<file path="src/rtl/sprite_motion_ctrl.sv">
// Per-frame sprite position generator: steps the sprite's top-left offset on divided
// frame ticks and reverses direction when the sprite reaches an active-area edge.
module sprite_motion_ctrl #(
  parameter int ACT_W  = 640,
  parameter int ACT_H  = 480,
  parameter int SPR_W  = 256,
  parameter int SPR_H  = 256,
  parameter int INIT_X = 100,
  parameter int INIT_Y = 100
) (
  input  logic        clk,
  input  logic        reset,
  input  logic        i_frame_tick,
  input  logic        i_enable,
  input  logic [2:0]  i_speed,
  input  logic [3:0]  i_frame_div,
  output logic [10:0] o_col,
  output logic [10:0] o_row,
  output logic        o_dir_x,
  output logic        o_dir_y,
  output logic        o_bounce,
  output logic [7:0]  o_bounce_cnt
);

  localparam logic [11:0] MAX_X = 12'(ACT_W - SPR_W);
  localparam logic [11:0] MAX_Y = 12'(ACT_H - SPR_H);

  logic [3:0]  r_divCnt;
  logic [11:0] w_spdExt;
  logic [11:0] w_nx;
  logic [11:0] w_ny;
  logic [10:0] w_nextCol;
  logic [10:0] w_nextRow;
  logic        w_nextDirX;
  logic        w_nextDirY;
  logic        w_hitX;
  logic        w_hitY;

  // Candidate next position for one step; widened to 12 bits so the sum cannot wrap
  always_comb begin
    w_spdExt   = {9'd0, i_speed};
    w_nx       = {1'b0, o_col} + w_spdExt;
    w_ny       = {1'b0, o_row} + w_spdExt;
    w_nextCol  = o_col;
    w_nextRow  = o_row;
    w_nextDirX = o_dir_x;
    w_nextDirY = o_dir_y;
    w_hitX     = 1'b0;
    w_hitY     = 1'b0;
    if (!o_dir_x) begin
      if (w_nx >= MAX_X) begin
        w_nextCol  = MAX_X[10:0];
        w_nextDirX = 1'b1;
        w_hitX     = 1'b1;
      end else begin
        w_nextCol = w_nx[10:0];
      end
    end else begin
      if ({1'b0, o_col} <= w_spdExt) begin
        w_nextCol  = 11'd0;
        w_nextDirX = 1'b0;
        w_hitX     = 1'b1;
      end else begin
        w_nextCol = o_col - 11'(i_speed);
      end
    end
    if (!o_dir_y) begin
      if (w_ny >= MAX_Y) begin
        w_nextRow  = MAX_Y[10:0];
        w_nextDirY = 1'b1;
        w_hitY     = 1'b1;
      end else begin
        w_nextRow = w_ny[10:0];
      end
    end else begin
      if ({1'b0, o_row} <= w_spdExt) begin
        w_nextRow  = 11'd0;
        w_nextDirY = 1'b0;
        w_hitY     = 1'b1;
      end else begin
        w_nextRow = o_row - 11'(i_speed);
      end
    end
  end

  // ">=" on the divider lets a lowered frame_div take effect without waiting for a wrap
  always_ff @(posedge clk) begin
    if (reset) begin
      r_divCnt     <= 4'd0;
      o_col        <= 11'(INIT_X);
      o_row        <= 11'(INIT_Y);
      o_dir_x      <= 1'b0;
      o_dir_y      <= 1'b0;
      o_bounce     <= 1'b0;
      o_bounce_cnt <= 8'd0;
    end else begin
      o_bounce <= 1'b0;
      if (i_frame_tick && i_enable) begin
        if (r_divCnt >= i_frame_div) begin
          r_divCnt <= 4'd0;
          if (i_speed != 3'd0) begin
            o_col   <= w_nextCol;
            o_row   <= w_nextRow;
            o_dir_x <= w_nextDirX;
            o_dir_y <= w_nextDirY;
            if (w_hitX || w_hitY) begin
              o_bounce <= 1'b1;
              if (o_bounce_cnt != 8'hFF) o_bounce_cnt <= o_bounce_cnt + 8'd1;
            end
          end
        end else begin
          r_divCnt <= r_divCnt + 4'd1;
        end
      end
    end
  end

endmodule

</file>
<file path="config.mk">
export PLATFORM = ihp-sg13g2
export DESIGN_NAME = sprite_motion_ctrl
export DESIGN_NICKNAME = d
export VERILOG_FILES = /design/src/rtl/sprite_motion_ctrl.sv
export SDC_FILE = /design/constraint.sdc
export NUM_CORES = 1
export LEC_CHECK = 0
export BUFFER_PORTS_ARGS = -buffer_cell sg13g2_buf_2
export CELL_PAD_IN_SITES_DETAIL_PLACEMENT = 0
export CELL_PAD_IN_SITES_GLOBAL_PLACEMENT = 2
export CORE_ASPECT_RATIO = 1.25
export CORE_UTILIZATION = 34
export CTS_CLUSTER_SIZE = 4
export DETAILED_ROUTE_END_ITERATION = 16
export HOLD_SLACK_MARGIN = 0.08
export PLACE_DENSITY = 0.8
export REMOVE_ABC_BUFFERS = 1
export SYNTH_ARGS = -nofsm -noshare
export SYNTH_HDL_FRONTEND = slang
export SYNTH_SLANG_ARGS = --single-unit
</file>
<file path="constraint.sdc">
create_clock -name clk -period 1.5 [get_ports clk]
set_input_delay 0.375 -clock clk [delete_from_list [all_inputs] [get_ports clk]]
set_output_delay 0.375 -clock clk [all_outputs]
set_load 0.1 [all_outputs]
</file>
==> metrics.txt, run 1 <==
hpwl dp=9460 µm; leak pwr=530 nW; f_max=691 MHz; register area share after synthesis=35.0%; Die W=145 µm; hold crit path type=reg -> reg; TritonRoute pass-1 iters=4; fill count=988; # setup viols final=0; initial core utilization=34.6%; Metal3 wire length=5040 µm; gr ovfl total=0; vias per inst=5.55; Rows=36; Die Area=0.0251 mm²; vias in the first global route=3070; Crit path required time=1600 ps; max-fanout violation count=0; CP Launch Type=input port; Final WS setup=52.3 ps; WL Metal4=369 µm; max_slew headroom=90.6%; WL Metal2=6500 µm; PwrDens=300 mW/mm²; IO Count=44; Final Skew=6.51 ps; root buf cell=buf_4; routed length per instance=21.3 µm; first-pass GRT wire length=19000 µm; worst hold slack=311 ps; Clock Latency Late Sink=240 ps; CTS tree=built; GPL Wtd Cong=0.493; core area=0.0150 mm²; synthesized area per cell=13.9 µm²; largest net degree at the start of global routing=9; Crit path largest cell delay=140 ps; Slew @ Worst Pin=237 ps; drt drc=0; CTS clk-pin slew, worst paths=50 ps; die height=173 µm; Place WS=-240 ps; worst-path cell chain=buf_2, buf_4, xnor2_1, nand4_1, o21ai_1, a21o_1, a22oi_1, buf_2, nand3b_1, a221oi_1; maximum clock insertion buffer count=2; peak supply drop=4.87 mV; initial antenna violation count=0; post-route minimum period=1450 ps; TAP cells=0; Antenna Cells=0; area of the multi-input gates=0.00307 mm²; R2R Setup Slk=70 ps; Reg area=0.00182 mm²; 1st-iter DRT viols=135; Most common cell on crit path=buf_2; TritonCTS Buffers=9; Nets=570; Final period util=96.5%; Worst Path Arrival=1550 ps; Crit Path Category=in -> reg; Critical Path End Type=flip-flop; Crit Path Max Fanout=7; slowest cell on the critical path=a21o_1; Num Clock Sinks=37; area post-placement=0.00643 mm²; Layout area overhead=30.8%; Hold Fails Final Rpt=0; fraction of layout cells with a size suffix above 1=17.5%; unrepaired setup endpoints after global routing=true; count of different cell masters after synthesis=39; Antenna Nets Post-Route=0; Yosys reg bits=37; fin area=0.00677 mm²; YS warnings=1; max cap viols=0; H-tree depth=3; routed wire length=11900 µm; setup TNS=0 ps; post-synthesis cell area=0.00518 mm²; number of I/O port buffers=43; Vias=3106; max-slew violations=0; Syn Inst Count=372; outcome=finished clean; hold_buf cts=0; GRT Util Overall=6.57%
==> layout make-up <==
type | instances | area share, %
Timing Repair Buffer | 157 | 20.0
Clock inverter | 3 | 0.241
Inverter | 19 | 1.55
Sequential cell | 37 | 26.9
Multi-Input combinational cell | 298 | 45.4
Clock buffer | 9 | 1.93
Tie cell | 37 | 3.97
==> state kept, by name, summed over array words and instances, names as in the netlist <==
signal        count
o_bounce_cnt      8
r_divCnt          4
o_col            11
o_dir_y           1
o_bounce          1
o_row            11
o_dir_x           1
==> layer usage <==
metal / GRT usage [%] / share of wire, % / up-vias
Metal1: - / - / 1682
Metal2: 17.2 / 55 / 1363
Metal3: 9.84 / 42 / 61
Metal4: 0.145 / 3.1 / 0
Metal5: 0 / 0 / -
==> cells in the final DEF (no fill, tap or decap), drive strengths merged, types with 5 or more instances in the layout <==
master / n
a21o: 14
a21oi: 43
a221oi: 11
a22oi: 8
and2: 6
buf: 166
dfrbpq: 37
inv: 22
mux2: 7
nand2: 25
nand2b: 16
nand3: 9
nand3b: 5
nand4: 6
nor2: 40
nor2b: 14
nor3: 16
nor4: 7
o21ai: 32
or2: 9
or3: 10
tiehi: 37
xnor2: 6
xor2: 10
==> logic make-up after synthesis <==
group,Yosys count,synth area share (%)
flops,37,35.0
buf+inv,36,6.80
other cells,1,0.140
mux,7,2.45
compound gates,108,21.5
simple gates,167,29.6
xor+xnor,16,4.49
==> timing repair <==
item,4_1_cts,5_1_grt
setup endpoints to repair,1,23
gates resized for setup,1,23
pin swaps,0,21
setup buffers,0,9
==> worst max-delay path: cells and delay by family <==
| kind | cells | cell delay [ps] |
|---|---|---|
| buffers and inverters | 3 | 360 |
| AOI/OAI and AO/OA | 4 | 470 |
| xor gates and xnor gates | 1 | 100 |
| and+or+nand+nor | 2 | 230 |
==> metrics by stage <==
step / utilization (%) / power, mW / cells
floorplan: - / 1.47 / 391
global placement: 43.0 / 1.56 / 539
detailed placement: 43.0 / 1.56 / 539
CTS: 44.0 / 2.05 / 551
global route: 45.3 / 2.12 / 560
finish: 45.3 / 2.03 / 560
==> synth_stat cells (all sizes together) <==
cell | instances | share of area [%]
nand2b | 16 | 2.8
nor4 | 7 | 1.7
xnor2 | 6 | 1.7
dlygate4sd2 | 1 | 0.28
and4 | 1 | 0.28
nor2 | 40 | 5.7
nor2b | 14 | 2.6
a221oi | 11 | 3.1
tiehi | 1 | 0.14
inv | 19 | 2.0
o21ai | 32 | 5.6
a21o | 14 | 3.5
a21oi | 43 | 7.6
or2 | 9 | 1.6
or4 | 2 | 0.56
buf | 16 | 4.5
and2 | 6 | 1.1
mux2 | 7 | 2.5
nand3b | 5 | 1.2
xor2 | 10 | 2.8
nor3 | 16 | 3.1
nand4 | 6 | 1.3
and3 | 1 | 0.25
a22oi | 8 | 1.7
or3 | 10 | 2.5
nand2 | 25 | 3.5
dfrbpq | 37 | 35
nand3 | 9 | 1.6
==> path summary, 6_finish.rpt <==
kind         depth (start not counted)                   start                           end
min reg2reg                          2  o_col[10]$_SDFFE_PP0P_        o_col[10]$_SDFFE_PP0P_
min                                  2  o_col[10]$_SDFFE_PP0P_        o_col[10]$_SDFFE_PP0P_
max                                 10              i_speed[2]  o_bounce_cnt[5]$_SDFFE_PP0P_
max reg2reg                          8   o_row[6]$_SDFFE_PP1P_  o_bounce_cnt[5]$_SDFFE_PP0P_
==> report_power, final <==
| group | switching (mW) | total, mW | internal (mW) |
|---|---|---|---|
| Combinational | 0.137 | 0.227 | 0.0893 |
| Sequential | 0.00591 | 1.33 | 1.32 |
| Clock | 0.253 | 0.480 | 0.226 |
(Power assumes the default switching activity.)
==> run 2, diff against run 1 <==
--- a/config.mk
+++ b/config.mk
@@ -6,14 +6,12 @@
 export NUM_CORES = 1
 export LEC_CHECK = 0
 export BUFFER_PORTS_ARGS = -buffer_cell sg13g2_buf_2
-export CELL_PAD_IN_SITES_DETAIL_PLACEMENT = 0
-export CELL_PAD_IN_SITES_GLOBAL_PLACEMENT = 2
 export CORE_ASPECT_RATIO = 1.25
-export CORE_UTILIZATION = 34
+export CORE_UTILIZATION = 53
 export CTS_CLUSTER_SIZE = 4
 export DETAILED_ROUTE_END_ITERATION = 16
 export HOLD_SLACK_MARGIN = 0.08
-export PLACE_DENSITY = 0.8
+export PLACE_DENSITY = 0.79
 export REMOVE_ABC_BUFFERS = 1
 export SYNTH_ARGS = -nofsm -noshare
 export SYNTH_HDL_FRONTEND = slang
==> run 2 against run 1 <==
The run now ends with negative setup slack unresolved; combinational power rose by 5%; flip-flop and latch count did not move; clock power hardly changed; utilization is 27 points higher; via count up 5.0%; power grew 0.59%; largest power group unchanged; highest routed layer unchanged.
==> metrics.txt, run 2 (synthesis gave the netlist of run 1 again) <==
worst hold slack=310 ps (was 311 ps); vias in the first global route=3098 (was 3070); 1st-iter DRT viols=250 (was 135); Clock Latency Late Sink=230 ps (was 240 ps); initial core utilization=55.7% (was 34.6%); core area=0.00930 mm² (was 0.0150 mm²); registers with the most flip-flops=o_col x11, o_row x11, o_bounce_cnt x8 (unchanged); Hold Path Origin=o_col[10]$_SDFFE_PP0P_ (unchanged); TAP cells=0 (unchanged); routed length per instance=21.4 µm (was 21.3 µm); number of I/O port buffers=43 (unchanged); Switching Share=19.7% (was 19.5%); unrepaired setup endpoints after global routing=true (unchanged); Crit Path Category=in -> reg (unchanged); Slew @ Worst Pin=250 ps (was 237 ps); Worst Path Arrival=1640 ps (was 1550 ps); GPL Wtd Cong=0.494 (was 0.493); Switching Power=0.402 mW (was 0.396 mW); # setup viols final=1 (was 0); Crit Path Max Fanout=8 (was 7); clock share of power=23.4% (was 23.6%); max-fanout violation count=0 (unchanged); vias per inst=5.89 (was 5.55); GRT Util Overall=8.95% (was 6.57%); Rows=28 (was 36); setup TNS=-15.7 ps (was 0 ps); area post-placement=0.00644 mm² (was 0.00643 mm²); commonest non-fill, non-tap cell in the layout=buf_1 (unchanged); routed wire length=11800 µm (was 11900 µm); f_max=660 MHz (was 691 MHz); TritonRoute pass-1 iters=4 (unchanged); H-tree depth=3 (unchanged); R2R Setup Slk=20 ps (was 70 ps); Die W=123 µm (was 145 µm); Hold Crit Depth=2 (unchanged); Crit path required time=1620 ps (was 1600 ps); first-pass GRT wire length=18700 µm (was 19000 µm); max-slew violations=0 (unchanged); hpwl dp=9180 µm (was 9460 µm); TritonCTS Buffers=9 (unchanged); fill count=488 (was 988); largest net degree at the start of global routing=9 (unchanged); CTS tree=built (unchanged); leading cell types in the layout, fill and taps excluded=87 x buf_1, 52 x buf_2, 40 x a21oi_1, 39 x nor2_1, 37 x tiehi (was 95 x buf_1, 51 x buf_2, 40 x a21oi_1, 37 x nor2_1, 37 x tiehi); Die Area=0.0180 mm² (was 0.0251 mm²); worst-path cell chain=buf_4, buf_8, nor2b_1, a221oi_1, o21ai_1, a21o_1, a22oi_1, buf_1, nor4_2, mux2_1 (was buf_2, buf_4, xnor2_1, nand4_1, o21ai_1, a21o_1, a22oi_1, buf_2, nand3b_1, a221oi_1); Metal3 wire length=4620 µm (was 5040 µm); Num Clock Sinks=37 (unchanged); die height=146 µm (was 173 µm); maximum clock insertion buffer count=2 (unchanged); post-route minimum period=1520 ps (was 1450 ps); Critical Path End Type=flip-flop (unchanged); RR Endpoint=o_bounce_cnt[3]$_SDFFE_PP0P_ (was o_bounce_cnt[5]$_SDFFE_PP0P_); fraction of layout cells with a size suffix above 1=17.3% (was 17.5%); peak supply drop=2.65 mV (was 4.87 mV); WL Metal2=6520 µm (was 6500 µm); hold_buf cts=0 (unchanged); Nets=564 (was 570); leak pwr=186 nW (was 530 nW); PwrDens=302 mW/mm² (was 300 mW/mm²); internal power=1.64 mW (about the same); Antenna Nets Post-Route=0 (unchanged); root buf cell=buf_4 (unchanged); Layout area overhead=30.6% (was 30.8%); Final Skew=5.50 ps (was 6.51 ps); Final period util=101% (was 96.5%); Crit path largest cell delay=190 ps (was 140 ps); CP Launch Type=input port (unchanged); r2r worst-path depth=8 (unchanged); fin area=0.00676 mm² (was 0.00677 mm²); FF-to-FF Start=o_row[1]$_SDFFE_PP0P_ (was o_row[6]$_SDFFE_PP1P_); Comb power frac=11.7% (was 11.2%); WL Metal4=687 µm (was 369 µm); Worst Hold End=o_col[10]$_SDFFE_PP0P_ (unchanged); violated checks=negative setup slack; Hold Fails Final Rpt=0 (unchanged); Final WS setup=-15.7 ps (was 52.3 ps); max cap viols=0 (unchanged); initial antenna violation count=0 (unchanged); slowest cell on the critical path=mux2_1 (was a21o_1); gr ovfl total=0 (unchanged); Vias=3262 (was 3106); IO Count=44 (unchanged); max_slew headroom=90.0% (was 90.6%); drt drc=0 (unchanged); Antenna Cells=0 (unchanged); Seq pwr share=64.9% (was 65.3%); outcome=complete, but fails checks (was finished clean); CTS clk-pin slew, worst paths=40 ps (was 50 ps); hold crit path type=reg -> reg (unchanged)
-- run 2: layout make-up --
type | instances | area (µm²) | share of cell area (%)
Clock buffer | 9 | 131 | 1.93
Clock inverter | 3 | 16.3 | 0.242
Inverter | 19 | 103 | 1.53
Multi-Input combinational cell | 298 | 3070 | 45.4
Sequential cell | 37 | 1820 | 26.9
Tie cell | 37 | 269 | 3.97
Timing Repair Buffer | 151 | 1350 | 20.0
-- run 2: what timing repair did --
action | CTS | global route
resized for setup | 4 | 17
pin swaps | 2 | 10
setup endpoints to repair | 7 | 21
setup buffers | 0 | 6
cloned | 0 | 0
-- run 2: stage by stage --
step / utilization (%) / cells / power (mW) / setup WS [ps]
after detailed placement: 69.3 / 536 / 1.56 / -273
after global routing: 72.7 / 554 / 2.12 / -60.4
after CTS: 71.1 / 548 / 2.04 / 2.44
after floorplan: - / 391 / 1.47 / -523
after global placement: 69.3 / 536 / 1.56 / -192
final: 72.7 / 554 / 2.04 / -15.7
-- run 2: worst max-delay path by stage --
| stage | startpoint | endpoint | slack, ps | cells after the start |
|---|---|---|---|---|
| 4_1_cts | i_speed[0] | o_bounce_cnt[2]$_SDFFE_PP0P_ | 2 | 10 |
| 3_3_place_gp | i_speed[1] | o_bounce_cnt[2]$_SDFFE_PP0P_ | -190 | 9 |
| 2_1_floorplan | o_row[2]$_SDFFE_PP1P_ | o_bounce_cnt[3]$_SDFFE_PP0P_ | -520 | 7 |
| 5_1_grt | i_speed[1] | o_bounce_cnt[3]$_SDFFE_PP0P_ | -60 | 10 |
| 3_5_place_dp | i_speed[1] | o_bounce_cnt[3]$_SDFFE_PP0P_ | -270 | 8 |
| 6_report | i_speed[1] | o_bounce_cnt[3]$_SDFFE_PP0P_ | -20 | 10 |
-- run 2: worst max-delay path: cells and delay by family --
family	cells	cell delay, ps
and+or+nand+nor	2	280
buffers and inverters	3	290
muxes	1	190
AOI/OAI and AO/OA	4	500
-- run 2: metal layers --
layer	share of wire, %	vias to the layer above	global-route usage [%]
Metal1	-	1672	-
Metal2	55	1459	25.2
Metal3	39	131	12.2
Metal4	5.8	0	0.104
Metal5	0	-	0
-- run 2: power groups by stage --
stage | Sequential [mW] | Combinational (mW) | Clock (mW)
floorplan | 1.36 | 0.102 | 0
global placement | 1.34 | 0.215 | 0
detailed placement | 1.34 | 0.221 | 0
CTS | 1.33 | 0.222 | 0.488
global route | 1.33 | 0.261 | 0.533
finish | 1.33 | 0.239 | 0.479
==> run 3, diff against run 2 <==
--- a/config.mk
+++ b/config.mk
@@ -7,11 +7,11 @@
 export LEC_CHECK = 0
 export BUFFER_PORTS_ARGS = -buffer_cell sg13g2_buf_2
 export CORE_ASPECT_RATIO = 1.25
-export CORE_UTILIZATION = 53
+export CORE_UTILIZATION = 59
 export CTS_CLUSTER_SIZE = 4
 export DETAILED_ROUTE_END_ITERATION = 16
 export HOLD_SLACK_MARGIN = 0.08
-export PLACE_DENSITY = 0.79
+export PLACE_DENSITY = 0.83
 export REMOVE_ABC_BUFFERS = 1
 export SYNTH_ARGS = -nofsm -noshare
 export SYNTH_HDL_FRONTEND = slang
==> constraint.sdc (replaced) <==
create_clock -name clk -period 1.52 [get_ports clk]
set_input_delay 0.38 -clock clk [delete_from_list [all_inputs] [get_ports clk]]
set_output_delay 0.38 -clock clk [all_outputs]
set_load 0.1 [all_outputs]
==> run 3 against run 2 <==
The flow now finishes without violations; sequential power about the same; via count increased by 1.7%; clock power fell by 3%; critical path type unchanged; largest power group unchanged.
==> metrics.txt, run 3 (synthesis gave the netlist of run 1 again) <==
outcome=finished clean (was complete, but fails checks); H-tree depth=3 (unchanged); GRT Util Overall=9.76% (was 8.95%); TritonCTS Buffers=9 (unchanged); Rows=27 (was 28); CP Launch Type=input port (unchanged); TAP cells=0 (unchanged); commonest non-fill, non-tap cell in the layout=buf_1 (unchanged); initial core utilization=60.7% (was 55.7%); Final period util=98.1%; hold_buf cts=0 (unchanged); leading cell types in the layout, fill and taps excluded=90 x buf_1, 55 x buf_2, 42 x a21oi_1, 38 x nor2_1, 37 x tiehi (was 87 x buf_1, 52 x buf_2, 40 x a21oi_1, 39 x nor2_1, 37 x tiehi); Pwr Total=2.01 mW (was 2.04 mW); Die Area=0.0166 mm² (was 0.0180 mm²); Crit path largest cell delay=170 ps (was 190 ps); Comb power frac=11.4% (was 11.7%); PwrDens=300 mW/mm² (was 302 mW/mm²); TritonRoute pass-1 iters=5 (was 4); CTS tree=built (unchanged); Antenna Cells=0 (unchanged); peak supply drop=3.32 mV (was 2.65 mV); max-slew violations=0 (unchanged); max-fanout violation count=0 (unchanged); Switching Share=19.4% (was 19.7%); max cap viols=0 (unchanged); worst-path cell chain=buf_2, buf_4, xnor2_1, nand4_1, o21ai_1, a21o_1, a22oi_1, buf_2, nor3_2, mux2_1 (was buf_4, buf_8, nor2b_1, a221oi_1, o21ai_1, a21o_1, a22oi_1, buf_1, nor4_2, mux2_1); largest net degree at the start of global routing=9 (unchanged); die height=140 µm (was 146 µm); Vias=3317 (was 3262); routed length per instance=21.1 µm (was 21.4 µm); vias per inst=5.98 (was 5.89); first-pass GRT wire length=18400 µm (was 18700 µm); Die W=119 µm (was 123 µm); drt drc=0 (unchanged); Crit path required time=1640 ps (was 1620 ps); worst hold slack=319 ps (was 310 ps); initial antenna violation count=0 (unchanged); Crit Path Category=in -> reg (unchanged); max_slew headroom=90.8% (was 90.0%); dpl cells=536 (unchanged); # setup viols final=0 (was 1); Worst Path Arrival=1610 ps (was 1640 ps); Post-Layout Cell Count=555 (was 554); setup TNS=0 ps (was -15.7 ps); Seq pwr share=65.4% (was 64.9%); Num Clock Sinks=37 (unchanged); leak pwr=151 nW (was 186 nW); Final Skew=6.00 ps (was 5.50 ps); vias in the first global route=3037 (was 3098); fraction of layout cells with a size suffix above 1=17.3% (about the same); f_max=671 MHz; maximum clock insertion buffer count=2 (unchanged); Layout area overhead=29.2% (was 30.6%); unrepaired setup endpoints after global routing=true (unchanged); number of I/O port buffers=43 (unchanged); Util after Layout=78.5% (was 72.7%); Switching Power=0.389 mW (was 0.402 mW); root buf cell=buf_4 (unchanged); gr ovfl total=0 (unchanged); 1st-iter DRT viols=495 (was 250); fill count=389 (was 488); core area=0.00852 mm² (was 0.00930 mm²); Nets=565 (was 564); FF-to-FF Start=o_row[2]$_SDFFE_PP1P_ (was o_row[1]$_SDFFE_PP0P_); Crit Path Max Fanout=6 (was 8); clock share of power=23.2% (was 23.4%); Antenna Nets Post-Route=0 (unchanged); hpwl dp=9060 µm (was 9180 µm); CP Launch Point=i_speed[0] (was i_speed[1]); Critical Path End Type=flip-flop (unchanged); Clock Latency Late Sink=230 ps (about the same); IO Count=44 (unchanged); Most common cell on crit path=buf_2; post-route minimum period=1490 ps; slowest cell on the critical path=mux2_1 (unchanged); CTS clk-pin slew, worst paths=40 ps (about the same); routed wire length=11700 µm (was 11800 µm); Slew @ Worst Pin=231 ps (was 250 ps); registers with the most flip-flops=o_col x11, o_row x11, o_bounce_cnt x8 (unchanged); GPL Wtd Cong=0.491 (was 0.494); Hold Path Origin=o_row[10]$_SDFFE_PP0P_ (was o_col[10]$_SDFFE_PP0P_); Hold Fails Final Rpt=0 (unchanged); internal power=1.62 mW (was 1.64 mW); hold crit path type=reg -> reg (unchanged)
==> run 3: cell count changes in the layout (fill, tap and decap cells not counted), sizes merged <==
cell | before | now
buf | 160 | 161
==> run 3: path summary, 6_finish.rpt <==
kind                             endpoint  slack, ps  depth (start not counted)
max          o_bounce_cnt[4]$_SDFFE_PP0P_         30                         10
min                o_row[10]$_SDFFE_PP0P_        320                          2
max reg2reg  o_bounce_cnt[4]$_SDFFE_PP0P_         40                          8
min reg2reg        o_row[10]$_SDFFE_PP0P_        320                          2
==> run 3: power by group through the flow <==
stage | combinational (mW) | sequential, mW | clock (mW)
CTS | 0.211 | 1.31 | 0.485
global route | 0.249 | 1.31 | 0.524
detailed placement | 0.211 | 1.33 | 0
finish | 0.228 | 1.31 | 0.466
floorplan | 0.101 | 1.35 | 0
global placement | 0.205 | 1.33 | 0
==> run 3: final cells by class <==
type,instances,area (µm²),area share (%)
Multi-Input combinational cell,298,3060,45.7
Clock buffer,9,131,1.95
Tie cell,37,269,4.01
Timing Repair Buffer,152,1290,19.3
Clock inverter,3,16.3,0.244
Inverter,19,103,1.55
Sequential cell,37,1820,27.3
==> run 3: repair_timing <==
action,CTS,global route
endpoints found under the setup margin,5,26
gates resized for setup,2,24
hold endpoints to repair,0,0
gates cloned,0,0
setup buffers,1,6
pin swaps,0,12
==> run 3: per-stage QoR <==
| stage | setup slack, ps | cell area [µm²] |
|---|---|---|
| 2_1_floorplan | -503 | 5190 |
| 3_3_place_gp | -179 | 6370 |
| 3_5_place_dp | -238 | 6370 |
| 4_1_cts | 20.9 | 6530 |
| 5_1_grt | -54.7 | 6690 |
| 6_report | 28.7 | 6690 |
==> run 3: metal layers <==
metal / up-vias / global-route usage, % / wire [µm]
Metal5: - / 0 / 57
Metal4: 8 / 0.537 / 1150
Metal3: 217 / 13.0 / 4440
Metal2: 1418 / 27.3 / 6060
Metal1: 1674 / - / -
==> run 3: worst max-delay path, delay by kind of cell <==
kind            cells  cell delay, ps
buf+inv             3             360
compound gates      3             350
simple gates        2             240
mux                 1             170
xor+xnor            1             100
